--- config.mk ---
export PLATFORM = ihp-sg13g2
export DESIGN_NAME = ama_riscv_fetch
export DESIGN_NICKNAME = d
export VERILOG_FILES = /design/src/rtl/ama_riscv_fetch.sv
export SDC_FILE = /design/constraint.sdc
export NUM_CORES = 1
export LEC_CHECK = 0
export BUFFER_PORTS_ARGS = -buffer_cell sg13g2_buf_1
export CORE_MARGIN = 25
export CORE_UTILIZATION = 35
export DETAILED_ROUTE_END_ITERATION = 12
export GPL_TIMING_DRIVEN = 0
export PLACE_DENSITY = 0.67
export REMOVE_ABC_BUFFERS = 1
export SLEW_MARGIN = 10
export SYNTH_ARGS = -nofsm -noshare
export SYNTH_HDL_FRONTEND = slang
export SYNTH_SLANG_ARGS = --single-unit
--- constraint.sdc ---
create_clock -name clk -period 1.5 [get_ports clk]
set_input_delay 0.075 -clock clk [delete_from_list [all_inputs] [get_ports clk]]
set_output_delay 0.075 -clock clk [all_outputs]
set_load 0.1 [all_outputs]
--- src/rtl/ama_riscv_fetch.sv ---
// Instruction fetch stage: owns the fetch PC, issues in-order imem requests and buffers {pc, inst} for the decoder.
// Define FETCH_SKID_EN for a 2-deep buffer with two requests in flight; otherwise the buffer is 1 deep.
module ama_riscv_fetch #(
    parameter logic [31:0] RESET_VECTOR = 32'h0000_0000
) (
    input  logic        clk,
    input  logic        rst,
    input  logic        redirect,
    input  logic [31:0] redirect_pc,
    output logic        imem_req_valid,
    input  logic        imem_req_ready,
    output logic [31:0] imem_req_addr,
    input  logic        imem_rsp_valid,
    output logic        imem_rsp_ready,
    input  logic [31:0] imem_rsp_data,
    output logic        inst_valid,
    input  logic        dec_ready,
    output logic [31:0] inst_dec,
    output logic [31:0] pc_dec
);

`ifdef FETCH_SKID_EN
    localparam int unsigned DEPTH = 2;
`else
    localparam int unsigned DEPTH = 1;
`endif
    localparam logic [31:0] NOP = 32'h0000_0013;

    logic [31:0] pc_f;
    logic [1:0]  outstanding;
    logic [1:0]  drop_cnt;
    logic        rsp_ready_q;
    logic [31:0] aq        [DEPTH];
    logic        fifo_v    [DEPTH];
    logic [31:0] fifo_pc   [DEPTH];
    logic [31:0] fifo_inst [DEPTH];

    logic [31:0] pc_f_n;
    logic [1:0]  outstanding_n;
    logic [1:0]  drop_cnt_n;
    logic [31:0] aq_n      [DEPTH];
    logic        fv_n      [DEPTH];
    logic [31:0] fpc_n     [DEPTH];
    logic [31:0] finst_n   [DEPTH];

    logic        req_fire;
    logic        rsp_fire;
    logic        deq_fire;
    logic        push;
    logic        placed;
    logic [1:0]  count;
    logic [1:0]  aq_idx;
    logic [2:0]  credit_used;

    assign inst_valid     = fifo_v[0];
    assign inst_dec       = fifo_inst[0];
    assign pc_dec         = fifo_pc[0];
    assign imem_req_addr  = pc_f;
    assign imem_rsp_ready = rsp_ready_q;

    always_comb begin
        count = '0;
        for (int unsigned i = 0; i < DEPTH; i++) begin
            count = count + {1'b0, fifo_v[i]};
        end
    end

    // Credits cover both in-flight requests and buffered instructions, so neither queue can overflow.
    assign deq_fire       = inst_valid && dec_ready;
    assign credit_used    = {1'b0, outstanding} + {1'b0, count} - {2'b00, deq_fire};
    assign imem_req_valid = rst && !redirect && (credit_used < 3'(DEPTH));
    assign req_fire       = imem_req_valid && imem_req_ready;
    assign rsp_fire       = imem_rsp_valid && imem_rsp_ready;
    assign push           = rsp_fire && !redirect && (drop_cnt == '0);

    always_comb begin
        pc_f_n = pc_f;
        if (redirect) begin
            pc_f_n = {redirect_pc[31:2], 2'b00};
        end else if (req_fire) begin
            pc_f_n = pc_f + 32'd4;
        end

        outstanding_n = outstanding + {1'b0, req_fire} - {1'b0, rsp_fire};

        drop_cnt_n = drop_cnt;
        if (redirect) begin
            drop_cnt_n = outstanding - {1'b0, rsp_fire};
        end else if (rsp_fire && (drop_cnt != '0)) begin
            drop_cnt_n = drop_cnt - 2'd1;
        end
    end

    // Address queue is never flushed: stale PCs drain in step with the stale responses.
    always_comb begin
        aq_n   = aq;
        aq_idx = outstanding - {1'b0, rsp_fire};
        if (rsp_fire) begin
            for (int unsigned i = 0; i + 1 < DEPTH; i++) begin
                aq_n[i] = aq[i+1];
            end
        end
        if (req_fire) begin
            for (int unsigned i = 0; i < DEPTH; i++) begin
                if (aq_idx == 2'(i)) begin
                    aq_n[i] = pc_f;
                end
            end
        end
    end

    // Slot 0 is the decoder-facing head; empty slots hold NOP/0 so the outputs come straight from flops.
    always_comb begin
        fv_n    = fifo_v;
        fpc_n   = fifo_pc;
        finst_n = fifo_inst;
        placed  = 1'b0;
        if (deq_fire) begin
            for (int unsigned i = 0; i + 1 < DEPTH; i++) begin
                fv_n[i]    = fifo_v[i+1];
                fpc_n[i]   = fifo_pc[i+1];
                finst_n[i] = fifo_inst[i+1];
            end
            fv_n[DEPTH-1]    = 1'b0;
            fpc_n[DEPTH-1]   = '0;
            finst_n[DEPTH-1] = NOP;
        end
        if (push) begin
            for (int unsigned i = 0; i < DEPTH; i++) begin
                if (!placed && !fv_n[i]) begin
                    fv_n[i]    = 1'b1;
                    fpc_n[i]   = aq[0];
                    finst_n[i] = imem_rsp_data;
                    placed     = 1'b1;
                end
            end
        end
        if (redirect) begin
            for (int unsigned i = 0; i < DEPTH; i++) begin
                fv_n[i]    = 1'b0;
                fpc_n[i]   = '0;
                finst_n[i] = NOP;
            end
        end
    end

    always_ff @(posedge clk or negedge rst) begin
        if (!rst) begin
            pc_f        <= RESET_VECTOR;
            outstanding <= '0;
            drop_cnt    <= '0;
            rsp_ready_q <= 1'b0;
            for (int unsigned i = 0; i < DEPTH; i++) begin
                aq[i]        <= '0;
                fifo_v[i]    <= 1'b0;
                fifo_pc[i]   <= '0;
                fifo_inst[i] <= NOP;
            end
        end else begin
            pc_f        <= pc_f_n;
            outstanding <= outstanding_n;
            drop_cnt    <= drop_cnt_n;
            rsp_ready_q <= 1'b1;
            for (int unsigned i = 0; i < DEPTH; i++) begin
                aq[i]        <= aq_n[i];
                fifo_v[i]    <= fv_n[i];
                fifo_pc[i]   <= fpc_n[i];
                fifo_inst[i] <= finst_n[i];
            end
        end
    end

endmodule

==> results of run 1 <==
[power by group through the flow]
stage / Clock, W / Combinational [W] / Sequential [W]
floorplan: 0 / 0.000536 / 0.00651
global placement: 0 / 0.00166 / 0.00584
detailed placement: 0 / 0.00175 / 0.00580
CTS: 0.00450 / 0.00187 / 0.00577
global route: 0.00467 / 0.00199 / 0.00583
finish: 0.00447 / 0.00186 / 0.00578
[metal layers]
layer | track usage, % | part of all wire (%)
Metal2 | 17.5 | 50
Metal3 | 12.9 | 47
Metal4 | 0.260 | 2.5
Metal5 | 0 | 0.068
[layout by cell type, fill, tap and decap left out, types with 4 or more instances in the layout]
| cell | netlist | layout |
|---|---|---|
| nand2_1 | 41 | 40 |
| and4_1 | 5 | 4 |
| buf_8 | 0 | 33 |
| buf_4 | 4 | 4 |
| a22oi_1 | 76 | 76 |
| nor3_2 | 2 | 5 |
| nor3_1 | 10 | 7 |
| nor2b_1 | 8 | 8 |
| nor2_1 | 15 | 14 |
| buf_1 | 30 | 216 |
| nand3_1 | 19 | 19 |
| nand4_1 | 13 | 13 |
| buf_16 | 0 | 16 |
| inv_1 | 77 | 78 |
| dfrbpq_1 | 130 | 127 |
| o21ai_1 | 33 | 33 |
| dlygate4sd3_1 | 0 | 63 |
| a21oi_1 | 13 | 13 |
| mux2_1 | 31 | 31 |
| buf_2 | 9 | 21 |
| nand2b_1 | 4 | 4 |
| and2_1 | 13 | 13 |
[stage by stage]
step | power (W) | cell area, um^2 | setup slack, ps
finish | 0.0121 | 14500 | 99.0
global route | 0.0125 | 14500 | -3.53
CTS | 0.0121 | 14400 | 5.58
detailed placement | 0.00755 | 11700 | -960
global placement | 0.00750 | 11200 | -4060
floorplan | 0.00704 | 10100 | -1470
[area by class of cell]
cell class              instances  area, um^2  area share (%)
clock buffers                  49        1500            10.4
clock inverters                 2        10.9          0.0753
inverters                      77         421            2.91
multi-input cells             306        3280            22.7
flip-flops and latches        130        6370            44.1
tie cells                       3        21.8           0.151
repair buffers                304        2840            19.7
[registers in the layout, summed over array words and instances, names as in the netlist]
register and cells:
pc_dec 32, inst_dec 32, drop_cnt 2, outstanding 2, aq 30, inst_valid 1, imem_req_addr 30, imem_rsp_ready 1
[worst reg2reg max path, stage delays in order (launching register included)]
cell and delay (ps):
dfrbpq_1 230, nand3_1 210, or4_2 350, nor3_2 180
buf_2 140, a21oi_1 70, nand2b_1 90
[cell families after synthesis]
family | count (synthesis)
AOI/OAI and AO/OA | 125
xor gates and xnor gates | 5
buffers and inverters | 120
DFF | 130
muxes | 31
other | 2
and+or+nand+nor | 145
[worst min-delay path by stage]
stage | from | end | slack, ps
final | imem_rsp_valid | inst_valid | 20
after global routing | redirect_pc[31] | imem_req_addr[31] | 20
after CTS | redirect_pc[31] | imem_req_addr[31] | 2
after detailed placement | imem_rsp_data[1] | inst_dec[1] | 220
after global placement | imem_rsp_data[1] | inst_dec[1] | 220
after floorplan | redirect | inst_valid | 130
[what timing repair did]
| item | 4_1_cts | 5_1_grt |
|---|---|---|
| setup buffers | 5 | 6 |
| pin swaps | 4 | 5 |
| resized for setup | 24 | 12 |
| endpoints found under the setup margin | 117 | 61 |
| endpoints found under the hold margin | 63 | 0 |
| hold buffers | 63 | 0 |
==> out/metrics.sh, run 1 <==
CLOCK_PERIOD_MINUS_WORST_SLACK_PS=1400
POST-SYNTH-TOP-AREA-CELL='dfrbpq_1'
SYNTH_COMB_AREA_LEADER='simple AND/OR/NAND/NOR gates'
VIOLATIONS_IN_THE_FINAL_REPORTS='max-fanout violations'
WORSTSETUPPATHDEPTH=6
MAX-CAP-VIOLATIONS=0
DIE_AREA_UM2=49500
FINAL_ANTENNA_NET_COUNT=0
FLOW.AREA_GROWTH_FROM_SYNTHESIS_PCT=38.9
CRITICAL_PATH_PEAK_FANOUT=7
SYNTH.TOP_CELLS.BY_AREA='dfrbpq_1, a22oi_1, mux2_1'
FILL_CELLS=1635
NETSWITCHINGPOWER_W=0.00292
POWER.SHARE.COMBINATIONAL_PCT=15.4
SYNTH_TOP_CELL_AREA_SHARE_PCT=61.2
FIN_UTIL_PCT=49.5
RR_STARTPOINT='imem_req_addr[13]'
TOTAL_LEAKAGE_POWER_nW=1030
PORT-BUFFER-COUNT=164
FANOUT_VIOLATIONS=1
CTS_ROOT_BUF='buf_8'
SETUP.WORST_PATH.END_CLASS='flip-flop'
CLK_PIN_SLEW_WORST_PATHS_PS=30
CRITICAL_PATH_ARRIVAL_PS=1640
GLOBAL_ROUTE_WIRE_LENGTH_BEFORE_REPAIR_MM=41.5
ANTENNA_FOUND_INITIAL=0
DRT_PRE_ANTENNA_ITERS=4
CRITICAL-PATH-SLOWEST-CELL='or4_2'
WORST_HOLD_MARGIN_PS=17.5
NUM_ROWS=45
WL_PER_CELL_UM=32.1
SETUP.WORST_PATH.END='imem_req_addr[20]'
WORSTPATHBUFFERINVERTERCOUNT=1
GP_CONGESTION=0.537
RR_WORST_DEPTH=6
GRT_START_MAX_NET_PINS=17
FINAL_CELL_COUNT_NO_FILL=871
TIGHTEST_SLEW_PS=458
CTS-BUFFERS-INSERTED=49
DIODES=0
CLOCK_SINK_COUNT=130
WORSTSKEWPAIRLATENCY_PS=370
MAX-VDD-IR-DROP_mV=8.37
CRITPATHKIND='flip-flop to flip-flop'
VIA_COUNT=5134
WORST_R2R_ENDPOINT='imem_req_addr[20]'
NWELLTAPS=0
DP.CELLS=748
GRT_SETUP_UNREPAIRED='true'
NUMBER_OF_GLOBAL_ROUTE_VIAS_BEFORE_REPAIR=5485
COUNT_OF_ENDPOINTS_FAILING_SETUP_IN_THE_FINAL_REPORT=0
TNS_PS=0
DETAIL_ROUTE.VIAS_PER_CELL=5.89
MAX_INCR_DELAY_ON_CP_PS=350
GLOBAL_ROUTE.OVERFLOW_TOTAL=0
CRITICAL_PATH_REQUIRED_PS=1740
SYNTH_SIMPLE_GATE_AREA_SHARE_PCT=12.7
METAL4_LENGTH_UM=691
SYNTH-SEQ-AREA-SHARE_PCT=61.2
MAX_SLEW_VIOLATION_TOTAL_FROM_THE_FINAL_REPORT=0
SYNTH_AREA_UM2=10400
CRITPATHTOPFAMILY='simple AND/OR/NAND/NOR gates'
FINAL.SETUP_SKEW_PS=7.96
DRT-INITIAL-DRC-COUNT=234
YOSYS_REGISTER_BITS=130
ROUTE.FINAL.WIRE_LENGTH_MM=28.0
PART_OF_THE_TOTAL_POWER_DISSIPATED_IN_SEQUENTIAL_ELEMENTS_PCT=47.7
GR-USAGE-ALL-LAYERS_PCT=7.55
CHIPWIDTH_UM=222
CRIT_PATH_CELL_TRACE='nand3_1, or4_2, nor3_2, buf_2, a21oi_1, nand2b_1'
LAYOUT_WORST_PATH_CYCLE_SHARE_PCT=93.4
FIN_NETS=941
SYNTH_XOR_AREA_SHARE_PCT=0.698
MAX_FREQ_GHz=0.714
RUN_STATUS='finished, violations left'
COMPOUND_GATE_FRACTION_OF_SYNTH_AREA_PCT=12.3
HOLDCRITPATHCLASS='input pin to flip-flop'
FLOORPLAN.DIE.HEIGHT_UM=222
POWER.CLOCK.FRACTION_PCT=36.9
TIMING.SLEW.HEADROOM_PCT=81.7
POST-SYNTH-TOP-COUNT-CELL='dfrbpq_1'
SYNTH_TOP_FLOP_CELL='dfrbpq_1'
CP-STARTPOINT='imem_req_addr[13]'
INTERNAL-POWER_W=0.00919
CLOCK_TREE.BUFFER_DEPTH=3
FINALHOLDVIOLATIONS=0
FINAL_LAYOUT_SIZE_SUFFIX_GT1_SHARE_PCT=9.99
DRC_ERRORS=0
YOSYSUNIQUECELLTYPES=31
CTS_TREE='built'
REGTOREGSETUPSLACK_PS=100
WORSTSETUPSTARTPOINTTYPE='flip-flop'
CORE_AREA_UM2=29200
PIN_COUNT=169
ROUTED_LENGTH_ON_METAL3_MM=13.3
DETAILED_PLACE_HPWL_MM=20.8
POSTSYNTHCELLCOUNT=558
NETLIST_TOP_CELLS_COUNT='dfrbpq_1, inv_1, a22oi_1, nand2_1, o21ai_1'
PORTION_OF_NETLIST_AREA_OCCUPIED_BY_MUX_CELLS_PCT=5.41
METAL2WIRELENGTH_MM=14.0
SYNTH_AREA_PER_CELL_UM2=18.6
INITIAL_UTILIZATION_PCT=35.6
POWER_DENSITY_nW_PER_UM2=838
POWER_SWITCHING_SHARE_PCT=24.1
YOSYSWARNINGCOUNT=1
HOLD_PATH_DEPTH=5
HTREE_LEVELS=5
(Power assumes the default switching activity.)
==> run 2, diff against run 1 <==
Clock period 1.5 ns to 1.4 ns, I/O delays scaled along.
==> out/metrics.sh, run 2 (same netlist as run 1, synthesis figures left out) <==
ANTENNA_FOUND_INITIAL=0  # unchanged
VIA_COUNT=5161  # +0.53%
CRITICAL_PATH_PEAK_FANOUT=4  # -3
TIMING.SLEW.HEADROOM_PCT=81.6  # -0.15 points
WORSTSETUPSTARTPOINTTYPE='flip-flop'
CRITICAL_PATH_REQUIRED_PS=1330  # -410 ps
WL_PER_CELL_UM=31.9  # -0.76%
REGTOREGSETUPSLACK_PS=80  # -20 ps
FLOW.AREA_GROWTH_FROM_SYNTHESIS_PCT=41.0
VIOLATIONS_IN_THE_FINAL_REPORTS='max-fanout violations'
HTREE_LEVELS=5  # unchanged
CLOCK_SINK_COUNT=130  # unchanged
TIGHTEST_SLEW_PS=462  # +3.72 ps
LAYOUT_COMMONEST_CELL='buf_1'
GLOBAL_ROUTE.OVERFLOW_TOTAL=0  # unchanged
DETAIL_ROUTE.VIAS_PER_CELL=5.84  # -0.95%
CTS_ROOT_BUF='buf_8'
FINAL_LAYOUT_SIZE_SUFFIX_GT1_SHARE_PCT=12.1  # +2.1 points
DIODES=0  # unchanged
MAX-VDD-IR-DROP_mV=24.6  # +190%
DRT-INITIAL-DRC-COUNT=250  # +6.8%
CTS_TREE='built'
CTS-BUFFERS-INSERTED=49  # unchanged
MAX_FREQ_GHz=0.754
NWELLTAPS=0  # unchanged
SETUP.WORST_PATH.END_CLASS='output pin'
DIE_AREA_UM2=49500  # unchanged
GRT_START_MAX_NET_PINS=17  # unchanged
METAL2WIRELENGTH_MM=14.2  # +1.3%
MAX-CAP-VIOLATIONS=0  # unchanged
MAX_SLEW_VIOLATION_TOTAL_FROM_THE_FINAL_REPORT=0  # unchanged
GRT_SETUP_UNREPAIRED='true'
POST_DP_CELL_AREA_UM2=11700  # unchanged
FINAL.SETUP_SKEW_PS=8.66  # +0.693 ps
ROUTED_LENGTH_ON_METAL3_MM=13.3  # +0.42%
FINAL_ANTENNA_NET_COUNT=0  # unchanged
INTERNAL-POWER_W=0.00988  # +7.5%
POWER.SHARE.COMBINATIONAL_PCT=15.7  # +0.3 points
PORT-BUFFER-COUNT=164  # unchanged
CRITPATHKIND='flip-flop to output pin'
FLOORPLAN.DIE.HEIGHT_UM=222  # unchanged
WORST_HOLD_MARGIN_PS=32.7  # +15.2 ps
GR-USAGE-ALL-LAYERS_PCT=7.55  # about the same
TOTAL_LEAKAGE_POWER_nW=1020  # -0.99%
PIN_COUNT=169  # unchanged
WORSTSKEWPAIRLATENCY_PS=370  # about the same
NUM_ROWS=45  # unchanged
CLK_PIN_SLEW_WORST_PATHS_PS=30  # about the same
CLOCK_TREE.BUFFER_DEPTH=3  # unchanged
LAYOUT_WORST_PATH_CYCLE_SHARE_PCT=94.8
METAL4_LENGTH_UM=662  # -4.2%
CLOCK_PERIOD_MINUS_WORST_SLACK_PS=1330
GP_CONGESTION=0.537  # unchanged
DETAILED_PLACE_HPWL_MM=20.8  # unchanged
CORE_AREA_UM2=29200  # unchanged
COUNT_OF_ENDPOINTS_FAILING_SETUP_IN_THE_FINAL_REPORT=0  # unchanged
CHIPWIDTH_UM=222  # unchanged
LAYOUT.CELLS.MOST_COMMON_LIST='buf_1, dfrbpq_1, inv_1, a22oi_1, dlygate4sd3_1'
POWER_SWITCHING_SHARE_PCT=24.1  # +0.028 points
INITIAL_UTILIZATION_PCT=35.6  # unchanged
PART_OF_THE_TOTAL_POWER_DISSIPATED_IN_SEQUENTIAL_ELEMENTS_PCT=47.6  # about the same
FANOUT_VIOLATIONS=1  # unchanged
GLOBAL_ROUTE_WIRE_LENGTH_BEFORE_REPAIR_MM=41.5  # +0.14%
LAYOUT.CELL_AREA.NON_FILLER_UM2=14700  # +1.5%
ROUTE.FINAL.WIRE_LENGTH_MM=28.2  # +0.72%
NUMBER_OF_GLOBAL_ROUTE_VIAS_BEFORE_REPAIR=5511  # +0.47%
NETSWITCHINGPOWER_W=0.00314  # +7.7%
DRC_ERRORS=0  # unchanged
HOLDCRITPATHCLASS='input pin to flip-flop'
POWER.CLOCK.FRACTION_PCT=36.8  # about the same
POWER_DENSITY_nW_PER_UM2=888  # +6.0%
FINALHOLDVIOLATIONS=0  # unchanged
FIN_NETS=954  # +1.4%
DRT_PRE_ANTENNA_ITERS=4  # unchanged
CRITICAL_PATH_ARRIVAL_PS=1260  # -380 ps
RUN_STATUS='finished, violations left'
==> run 2: cell count changes in the layout (fill, tap and decap cells not counted), sizes merged <==
cell | previous run | this run
dlygate4sd3 | 63 | 65
buf | 290 | 301
==> run 2: cell type report <==
type | count | area (um^2)
inverter | 77 | 421
sequential | 130 | 6380
fill | 1624 | 14600
clock inverter | 2 | 10.9
clock buffer | 49 | 1500
timing repair buffer | 317 | 3020
tie | 3 | 21.8
multi-input combinational | 306 | 3310
==> run 2: worst max-delay path, stage by stage, from the launching register on <==
cell	delay (ps)
dfrbpq_1	200
nand2b_1	90
and2_1	130
and3_1	130
buf_1	350
==> run 2: path summary, 6_finish.rpt <==
| kind | cells past startpoint | from | end |
|---|---|---|---|
| worst max-delay path | 4 | inst_valid | imem_req_valid |
| worst min-delay path | 5 | imem_rsp_valid | drop_cnt[0] |
| worst max register to register | 9 | imem_rsp_ready | inst_dec[12] |
| worst min register to register | 1 | pc_dec[1] | pc_dec[1] |
| max in group asynchronous | 5 | rst | inst_dec[19] |
| min in group asynchronous | 2 | rst | outstanding[1] |
==> run 2: per-layer routing <==
| metal | vias to the layer above | share of wire [%] | track usage (%) |
|---|---|---|---|
| Metal2 | 2369 | 50 | 17.5 |
| Metal3 | 104 | 47 | 12.9 |
| Metal1 | 2686 | - | - |
| Metal4 | 2 | 2.3 | 0.260 |
| Metal5 | - | 0.050 | 0 |
==> run 2: metrics by stage <==
step	TNS, ps	power, W	setup slack, ps	std cells	util (%)
after floorplan	-130180	0.00755	-1570	516	-
after global placement	-695360	0.00804	-4150	680	38.5
after detailed placement	-82270	0.00809	-1060	748	40.2
after CTS	0	0.0130	2.75	873	49.6
after global routing	-17.1	0.0134	-16.2	884	50.2
final	0	0.0130	73.4	884	50.2
==> run 2: power by group through the flow <==
stage          Clock (W)  Sequential, W  Combinational (W)
6_report         0.00479        0.00619            0.00204
5_1_grt          0.00501        0.00625            0.00218
2_1_floorplan          0        0.00697           0.000574
4_1_cts          0.00482        0.00619            0.00202
3_3_place_gp           0        0.00625            0.00178
3_5_place_dp           0        0.00622            0.00188
==> run 2: repair_timing <==
item	in CTS	in global routing
endpoints found under the hold margin	64	0
setup buffers	11	11
hold buffers	65	0
resized for setup	34	23
pin swaps	8	11
endpoints found under the setup margin	123	70
==> run 3, diff against run 2 <==
==> constraint.sdc (replaced) <==
create_clock -name clk -period 1.4 [get_ports clk]
set_input_delay 0.28 -clock clk [delete_from_list [all_inputs] [get_ports clk]]
set_output_delay 0.28 -clock clk [all_outputs]
set_load 0.1 [all_outputs]
==> out/metrics.sh, run 3 (same netlist as run 1, synthesis figures left out) <==
FINALHOLDVIOLATIONS=0  # unchanged
HOLDCRITPATHCLASS='input pin to flip-flop'
NWELLTAPS=0  # unchanged
ROUTE.FINAL.WIRE_LENGTH_MM=26.8  # -4.9%
DETAIL_ROUTE.VIAS_PER_CELL=5.93  # +1.5%
CHIPWIDTH_UM=222  # unchanged
CTS_TREE='built'
CRITICAL_PATH_REQUIRED_PS=1120  # -210 ps
GLOBAL_ROUTE_WIRE_LENGTH_BEFORE_REPAIR_MM=38.9  # -6.3%
FINAL.SETUP_SKEW_PS=11.8  # +3.17 ps
CLK_PIN_SLEW_WORST_PATHS_PS=30  # about the same
PORT-BUFFER-COUNT=164  # unchanged
CLOCK_TREE.BUFFER_DEPTH=3  # unchanged
FINAL_ANTENNA_NET_COUNT=0  # unchanged
CRITICAL-PATH-SLOWEST-CELL='and3_1'
REGTOREGSETUPSLACK_PS=70  # about the same
HTREE_LEVELS=5  # unchanged
MAX_INCR_DELAY_ON_CP_PS=140  # -210 ps
LAYOUT.CELLS.MOST_COMMON_LIST='buf_1, dfrbpq_1, inv_1, a22oi_1, nand2_1'
MAX_SLEW_VIOLATION_TOTAL_FROM_THE_FINAL_REPORT=0  # unchanged
CRITICAL_PATH_ARRIVAL_PS=1070  # -190 ps
WL_PER_CELL_UM=32.6  # +2.2%
GLOBAL_ROUTE.OVERFLOW_TOTAL=0  # unchanged
NUM_ROWS=45  # unchanged
CLOCK_PERIOD_MINUS_WORST_SLACK_PS=1350  # +21.5 ps
COUNT_OF_ENDPOINTS_FAILING_SETUP_IN_THE_FINAL_REPORT=0  # unchanged
PIN_COUNT=169  # unchanged
DIODES=0  # unchanged
CTS-BUFFERS-INSERTED=49  # unchanged
TOTAL_LEAKAGE_POWER_nW=1060  # +3.5%
MAX_FREQ_GHz=0.742  # -1.6%
CORE_AREA_UM2=29200  # unchanged
LAYOUT.AREA.SEQ_UM2=6390  # about the same
CLOCK_SINK_COUNT=130  # unchanged
LAYOUT_WORST_PATH_CYCLE_SHARE_PCT=96.3  # +1.5 points
FINAL_LAYOUT_SIZE_SUFFIX_GT1_SHARE_PCT=14.0  # +1.9 points
POWER_DENSITY_nW_PER_UM2=942  # +6.1%
RR_STARTPOINT='imem_rsp_ready'
SETUP.WORST_PATH.END_CLASS='output pin'
WORST_HOLD_MARGIN_PS=56.9  # +24.3 ps
HOLDPATHEND='inst_dec[1]'
RR_WORST_DEPTH=9  # unchanged
RUN_STATUS='finished, violations left'
WORST_HOLD_STARTPOINT='imem_rsp_data[1]'
MAX-CAP-VIOLATIONS=0  # unchanged
DETAILED_PLACE_HPWL_MM=20.8  # unchanged
FIN_UTIL_PCT=46.9  # -3.3 points
FLOORPLAN.DIE.HEIGHT_UM=222  # unchanged
CRIT_PATH_CELL_TRACE='buf_1, buf_4, buf_4, inv_4, buf_8, and2_1, and3_1, buf_8'
FILL_CELLS=1707  # +5.1%
INITIAL_UTILIZATION_PCT=35.6  # unchanged
VIOLATIONS_IN_THE_FINAL_REPORTS='max-fanout violations'
HOLD_PATH_DEPTH=2  # -3
GRT_START_MAX_NET_PINS=17  # unchanged
GR-USAGE-ALL-LAYERS_PCT=7.15  # -0.40 points
FANOUT_VIOLATIONS=1  # unchanged
MULTIINPUTGATEAREA_UM2=3320  # +0.11%
WORSTSETUPSTARTPOINTTYPE='input pin'
DRT_PRE_ANTENNA_ITERS=4  # unchanged
WORST_R2R_ENDPOINT='inst_dec[22]'
LAYOUT_COMMONEST_CELL='buf_1'
VIA_COUNT=4872  # -5.6%
DRC_ERRORS=0  # unchanged
CRITICAL_PATH_PEAK_FANOUT=8  # +4
FIN_NETS=892  # -6.5%
FLOW.AREA_GROWTH_FROM_SYNTHESIS_PCT=31.7
GRT_SETUP_UNREPAIRED='true'
TIMING.SLEW.HEADROOM_PCT=81.7  # +0.15 points
CRITPATHKIND='input pin to output pin'
MAX-VDD-IR-DROP_mV=22.8  # -7.2%
GP_CONGESTION=0.537  # unchanged
NUMBER_OF_GLOBAL_ROUTE_VIAS_BEFORE_REPAIR=5187  # -5.9%
DIE_AREA_UM2=49500  # unchanged
P_TOTAL_W=0.0129  # -0.91%
TIGHTEST_SLEW_PS=458  # -3.83 ps
DRT-INITIAL-DRC-COUNT=214  # -14%
WORSTSKEWPAIRLATENCY_PS=370  # about the same
ANTENNA_FOUND_INITIAL=0  # unchanged
CTS_ROOT_BUF='buf_8'
## run 3: worst max-delay path, delay by kind of cell
family / cells / cell delay (ps)
buffers and inverters: 6 / 550
and+or+nand+nor: 2 / 250
## run 3: layout make-up
| class | count | area share (%) |
|---|---|---|
| clock buffers | 49 | 11.0 |
| clock inverters | 2 | 0.0794 |
| flip-flops and latches | 130 | 46.6 |
| inverters | 77 | 3.10 |
| repair buffers | 255 | 14.9 |
| tie cells | 3 | 0.159 |
| multi-input cells | 306 | 24.2 |
## run 3: stage by stage
step	instance area [um^2]	cells	setup slack (ps)	TNS (ps)
3_3_place_gp	11200	680	-4360	-749540
4_1_cts	13500	811	8.06	0
5_1_grt	13700	822	-38.4	-47.1
2_1_floorplan	10100	516	-1570	-130180
6_report	13700	822	52.0	0
3_5_place_dp	11700	748	-1270	-112260
## run 3: repair_timing
item / CTS / global route
setup buffers: 14 / 11
endpoints found under the setup margin: 128 / 85
hold buffers: 0 / 0
pin swaps: 8 / 10
resized for setup: 49 / 27
## run 3: worst max-delay path by stage
| stage | startpoint | to | slack (ps) | depth (start not counted) |
|---|---|---|---|---|
| after global routing | imem_req_addr[2] | imem_req_addr[29] | -40 | 6 |
| final | redirect | imem_req_valid | 50 | 8 |
| after floorplan | imem_rsp_ready | pc_dec[0] | -1570 | 4 |
| after CTS | imem_rsp_ready | inst_dec[13] | 8 | 9 |
| after detailed placement | rst | aq[20] | -1270 | 13 |
| after global placement | rst | aq[29] | -4360 | 5 |
## run 3: metal layers
layer / track usage [%] / wire length [um] / up-vias
Metal5: 0 / 46 / -
Metal4: 0.0807 / 508 / 2
Metal3: 12.6 / 13100 / 53
Metal2: 16.3 / 13100 / 2267
Metal1: - / - / 2550
## run 3: power breakdown
group          switching [W]  total (W)  internal, W
Sequential          0.000289    0.00619      0.00590
Clock                0.00139    0.00477      0.00339
Combinational        0.00142    0.00194     0.000514
